**src/rtl/apb_completer_mem_if.sv**
```systemverilog
// apb_completer_mem_if: APB3 bus signals between the team's master and one completer
interface apb_completer_mem_if;
    logic        PSEL;
    logic        PENABLE;
    logic        PWRITE;
    logic [31:0] PADDR;
    logic [31:0] PWDATA;
    logic [31:0] PRDATA;
    logic        PREADY;
    logic        PSLVERR;
    modport master (
        output PSEL, PENABLE, PWRITE, PADDR, PWDATA,
        input  PRDATA, PREADY, PSLVERR
    );
    modport slave (
        input  PSEL, PENABLE, PWRITE, PADDR, PWDATA,
        output PRDATA, PREADY, PSLVERR
    );
endinterface

```
**src/rtl/apb_completer_mem.sv**
```systemverilog
// apb_completer_mem: APB3 completer with a word-addressed memory, programmable wait states and error response
module apb_completer_mem #(
    parameter int          DEPTH       = 128,
    parameter int          WAIT_CYCLES = 1,
    parameter logic [31:0] BASE_ADDR   = 32'h0
) (
    input logic                PCLK,
    input logic                PRESET,
    apb_completer_mem_if.slave bus
);
    localparam int AW = DEPTH > 1 ? $clog2(DEPTH) : 1;
    typedef enum logic [1:0] {IDLE, WAIT, DONE} state_t;
    state_t        state, state_n;
    logic [3:0]    cnt, cnt_n;
    logic [31:0]   addr, addr_n, wdata, wdata_n, rdata, rdata_n;
    logic          write, write_n, ready, ready_n, slverr, slverr_n, mem_we;
    logic [31:0]   mem [DEPTH];
    logic [31:0]   offset, word;
    logic          err;
    logic [AW-1:0] idx;
    // Decode works on the latched setup-phase address so mid-access changes are ignored
    assign offset = addr - BASE_ADDR;
    assign word   = offset >> 2;
    assign idx    = word[AW-1:0];
    assign err    = (addr < BASE_ADDR) || (word >= 32'(DEPTH)) || (addr[1:0] != 2'b00);
    assign bus.PRDATA  = rdata;
    assign bus.PREADY  = ready;
    assign bus.PSLVERR = slverr;
    always_comb begin
        state_n  = state;
        cnt_n    = cnt;
        addr_n   = addr;
        wdata_n  = wdata;
        write_n  = write;
        ready_n  = 1'b0;
        slverr_n = 1'b0;
        rdata_n  = 32'h0;
        mem_we   = 1'b0;
        case (state)
            IDLE: if (bus.PSEL && !bus.PENABLE) begin
                addr_n  = bus.PADDR;
                wdata_n = bus.PWDATA;
                write_n = bus.PWRITE;
                cnt_n   = 4'(WAIT_CYCLES);
                state_n = WAIT;
            end
            WAIT: begin
                if (!(bus.PSEL && bus.PENABLE)) begin
                    state_n = IDLE;
                end else if (cnt != 4'd0) begin
                    cnt_n = cnt - 4'd1;
                end else begin
                    ready_n  = 1'b1;
                    slverr_n = err;
                    mem_we   = write && !err;
                    rdata_n  = (write || err) ? 32'h0 : mem[idx];
                    state_n  = DONE;
                end
            end
            default: state_n = IDLE;
        endcase
    end
    always_ff @(posedge PCLK or posedge PRESET) begin
        if (PRESET) begin
            state  <= IDLE;
            cnt    <= 4'd0;
            addr   <= 32'h0;
            wdata  <= 32'h0;
            write  <= 1'b0;
            ready  <= 1'b0;
            slverr <= 1'b0;
            rdata  <= 32'h0;
        end else begin
            state  <= state_n;
            cnt    <= cnt_n;
            addr   <= addr_n;
            wdata  <= wdata_n;
            write  <= write_n;
            ready  <= ready_n;
            slverr <= slverr_n;
            rdata  <= rdata_n;
        end
    end
    // Storage has no reset; writes only ever come from the error-free final WAIT cycle
    always_ff @(posedge PCLK) begin
        if (mem_we) mem[idx] <= wdata;
    end
endmodule

```
**src/flat_wrapper.sv**
```systemverilog
// flat-port wrapper written by rule: the top's interface ports become plain ports
module apb_completer_mem_flat 
#(
    parameter int          DEPTH       = 128,
    parameter int          WAIT_CYCLES = 1,
    parameter logic [31:0] BASE_ADDR   = 32'h0
)
  (PCLK, PRESET, bus_PSEL, bus_PENABLE, bus_PWRITE, bus_PADDR, bus_PWDATA, bus_PRDATA, bus_PREADY, bus_PSLVERR);
  apb_completer_mem_if bus_i ();
  input logic PCLK;
  input logic PRESET;
  input wire logic [$bits(bus_i.PSEL)-1:0] bus_PSEL;
  input wire logic [$bits(bus_i.PENABLE)-1:0] bus_PENABLE;
  input wire logic [$bits(bus_i.PWRITE)-1:0] bus_PWRITE;
  input wire logic [$bits(bus_i.PADDR)-1:0] bus_PADDR;
  input wire logic [$bits(bus_i.PWDATA)-1:0] bus_PWDATA;
  output wire logic [$bits(bus_i.PRDATA)-1:0] bus_PRDATA;
  output wire logic [$bits(bus_i.PREADY)-1:0] bus_PREADY;
  output wire logic [$bits(bus_i.PSLVERR)-1:0] bus_PSLVERR;
  assign bus_i.PSEL = bus_PSEL;
  assign bus_i.PENABLE = bus_PENABLE;
  assign bus_i.PWRITE = bus_PWRITE;
  assign bus_i.PADDR = bus_PADDR;
  assign bus_i.PWDATA = bus_PWDATA;
  assign bus_PRDATA = bus_i.PRDATA;
  assign bus_PREADY = bus_i.PREADY;
  assign bus_PSLVERR = bus_i.PSLVERR;
  apb_completer_mem #(.DEPTH(DEPTH), .WAIT_CYCLES(WAIT_CYCLES), .BASE_ADDR(BASE_ADDR)) u_core (.PCLK(PCLK), .PRESET(PRESET), .bus(bus_i));
endmodule
```
**config.mk**
```make
export PLATFORM = asap7
export DESIGN_NAME = apb_completer_mem_flat
export DESIGN_NICKNAME = d
export VERILOG_FILES = /design/src/rtl/apb_completer_mem_if.sv /design/src/rtl/apb_completer_mem.sv /design/src/flat_wrapper.sv
export SDC_FILE = /design/constraint.sdc
export NUM_CORES = 2
export LEC_CHECK = 0
export BUFFER_PORTS_ARGS = -buffer_cell BUFx2_ASAP7_75t_R
export CAP_MARGIN = 0
export CORE_MARGIN = 1
export CORE_UTILIZATION = 50
export CORNER = BC
export DETAILED_ROUTE_END_ITERATION = 10
export PLACE_DENSITY = 0.68
export SYNTH_ARGS = -nofsm -noshare
export SYNTH_HDL_FRONTEND = slang
export SYNTH_SLANG_ARGS = --single-unit
```
**constraint.sdc**
```tcl
# times in ps, capacitances in fF
create_clock -name PCLK -period 570 [get_ports PCLK]
set_input_delay 114 -clock PCLK [delete_from_list [all_inputs] [get_ports PCLK]]
set_output_delay 114 -clock PCLK [all_outputs]
set_load 0.5 [all_outputs]
```
==> impl_metrics.csv <==
group,metric,value,unit
finish,area_delta_synth_final,2.355,%
timing,timing.final.ws_setup,76.91,ps
power_and_ir_drop,power_leakage,2171,nW
clock_tree,clock_sinks,4201,
setup_path,crit_end,"u_core.bus.PRDATA[14]",
setup_path,crit_start,"u_core.addr[2]",
routing,wl_m2,28140,microns
die,ios,103,
timing,holdWs,29.29,ps
die,start_util,50.19,%
power_and_ir_drop,power,26.82,mW
placed_design,gp_congestion,0.6010,
routing,post_drt_wl_per_cell,3.434,microns
die,rows,280,
finish,fillers,28050,
setup_path,crit_fanout,81,
timing,slew_headroom,-4.218,%
outcome,failed_checks,"max-slew violations",
finish,drive_above_1_share,35.88,%
synth,ys_seq_area_share,42.91,%
power_and_ir_drop,ir_drop,7.066,mV
flow_run,maxCapViolCount,0,
clock_tree,cts_tree,"done",
finish,final_util,51.37,%
clock_tree,clockBufferDepth,4,
placed_design,place_worst_setup_slack,102.3,ps
global_routing,grt_pass1_wl,106400,microns
global_routing,grt_overflow,0,
setup_path,cp.required,664,ps
timing,setup_viol,0,
global_routing,grt_start_max_net_pins,112,
finish,final_cell_count_no_fill,22120,
synth,synth_cell_type_count,40,
clock_tree,cts_made_buffers,213,
clock_tree,root_buffer,"BUFx16f",
clock_tree,cts_setup_buffers,0,
placed_design,place_inst,21620,
outcome,status,"finished with violations",
synth,avgSynthCellArea,0.1314,sq um
setup_path,critPathLaunchType,"flop",
timing,tns,0,ps
synth,synth_area_leaders,"DFFHQNx1 (42%), AOI21x1 (10%), NAND2x1 (10%)",
synth,async_reset_ff_share,2.499,%
timing,timing.final.crit_period,493.1,ps
clock_tree,cts.htree.levels,4,
die,die_x,77.85,microns
die,die_h,77.85,microns
setup_path,path_class,"flop to flop",
routing,viasPerCell,8.691,
timing,maxSlewViolCount,27,
finish,antenna_cells,0,
synth,synth_area,2876,sq um
hold_path,hp-class,"input port to flop",
synth,syn_inst,21890,
placed_design,dp_hpwl,47660,microns
finish,regArea,1234,sq um
routing,vias,192300,
timing,finalCritPeriodShare,86.51,%
placed_design,io_buffer_count,102,
synth,yosysTopAreaCellShare,41.52,%
routing,highest_layer,"M7",
synth,ys_top_cells_by_count,"DFFHQNx1 (4096), NAND2x1 (3414), AND2x2 (2820)",
global_routing,grt_pass1_vias,162900,
synth,synth_ff_type,"DFFHQNx1",
synth,yosysMostFrequentCell,"DFFHQNx1",
clock_tree,clk-insertion-delay-late,119,ps
routing,routed-wl-m4,8965,microns
routing,ant_nets,0,
finish,final_area,2944,sq um
synth,ys_seq_elements,4201,
setup_path,cp-end-kind,"flop",
die,core_area,5732,sq um
timing,rsz0062_at_grt,"no",
setup_path,reg2reg_depth,10,
setup_path,r2r_end,"u_core.bus.PRDATA[14]",
global_routing,track_usage,14.42,%
timing,final_hold_viol_count,0,
die,dieArea,6060,sq um
routing,wl_m3,37120,microns
timing,fmaxAchievable,2028,MHz
timing,skew,21.36,ps
routing,totalWireLength,75970,microns
finish,multi_input_area,1408,sq um
setup_path,r2r_setup_slack,77,ps
routing,drtPass1Iterations,5,
synth,yosysWarnings,1,
routing,route.detailed.drc,0,
synth,yosys.area.top_type,"DFFHQNx1",
setup_path,crit_arrival,587,ps
setup_path,r2r_start,"u_core.addr[2]",
timing,tightest_slew,333.5,ps
finish,nets,21030,
placed_design,place_area,2815,sq um
clock_tree,clk_pin_slew,16,ps
routing,initialDrtViolationCount,3832,
power_and_ir_drop,p_per_area,9110,nW/um^2
how the worst min path moves through the flow:
stage,startpoint,to,slack (ps),cells past startpoint
after floorplan,u_core.mem[40][0],u_core.mem[40][0],44,2
after global placement,u_core.mem[44][24],u_core.mem[44][24],44,2
after detailed placement,u_core.mem[48][4],u_core.mem[48][4],44,2
after CTS,bus_PENABLE,u_core.bus.PREADY,0.5,3
after global routing,bus_PWDATA[13],u_core.wdata[13],21,3
final,bus_PENABLE,u_core.bus.PREADY,29,3
flip-flops by register name (all words and copies together) (netlist names):
register,flops
u_core.bus.PREADY,1
u_core.mem,4096
u_core.write,1
u_core.wdata,32
u_core.addr,32
u_core.bus.PRDATA,32
u_core.state,2
u_core.cnt,4
u_core.bus.PSLVERR,1
metal layers:
metal	GRT usage [%]	up-vias
M3	29.91	11520
M2	34.30	110000
M1	-	69920
M7	0	-
M6	0	2
M4	3.823	816
M5	2.113	18
layout make-up:
class / count / share of cell area (%)
clock inverter: 42 / 0.1476
sequential: 4201 / 41.92
multi-input combinational: 14050 / 47.83
clock buffer: 349 / 3.957
tap: 983 / 0.9736
timing repair buffer: 812 / 2.659
tie: 105 / 0.1560
inverter: 1585 / 2.357
power by group:
group | internal, mW | switching [mW] | total [mW]
Combinational | 1.84 | 3.56 | 5.40
Sequential | 11.0 | 0.179 | 11.2
Clock | 6.10 | 4.10 | 10.2
Total | 19.0 | 7.84 | 26.8
worst max-delay path, stage by stage, from the launching register on:
cell         delay (ps)
DFFASRHQNx1          73
BUFx6f               31
BUFx6f               39
BUFx3                56
AND2x2               25
AO21x1               17
OAI22x1              11
OA21x2               24
OR4x1                27
AO22x1               40
OA31x2               26
cells in the final DEF (no fill, tap or decap), drive strengths merged:
cell and count:
DFFHQN 4096, NAND2 3414, AND2 2820, AOI21 2562
OA21 1922, INV 1625, OA211 1280, BUF 1161
AO21 763, NOR2 387, OR4 329, AO22 160
AO33 132, OAI22 124, DFFASRHQN 105, TIEHI 105
OR2 88, OA31 32, OR3 17, AND4 9
AND5 3, AND3 2, CKINVDC 2, AOI211 1
NAND3 1, OR5 1
cells by family (layout without fill, tap and decap cells):
logic type | Yosys count | in the layout | share of synthesized area, %
other | 1 | 105 | 0.001521
AO/OA/AOI/OAI | 6976 | 6976 | 27.00
buffers and inverters | 3645 | 2788 | 8.161
flip-flops | 4201 | 4201 | 42.91
AND/OR/NAND/NOR | 7071 | 7071 | 21.93
what timing repair did:
action / CTS / global route
hold buffers: 112 / 0
endpoints found under the hold margin: 60 / 0
resized for setup: 0 / 0
Note: power is estimated with default switching activity, not from simulation.
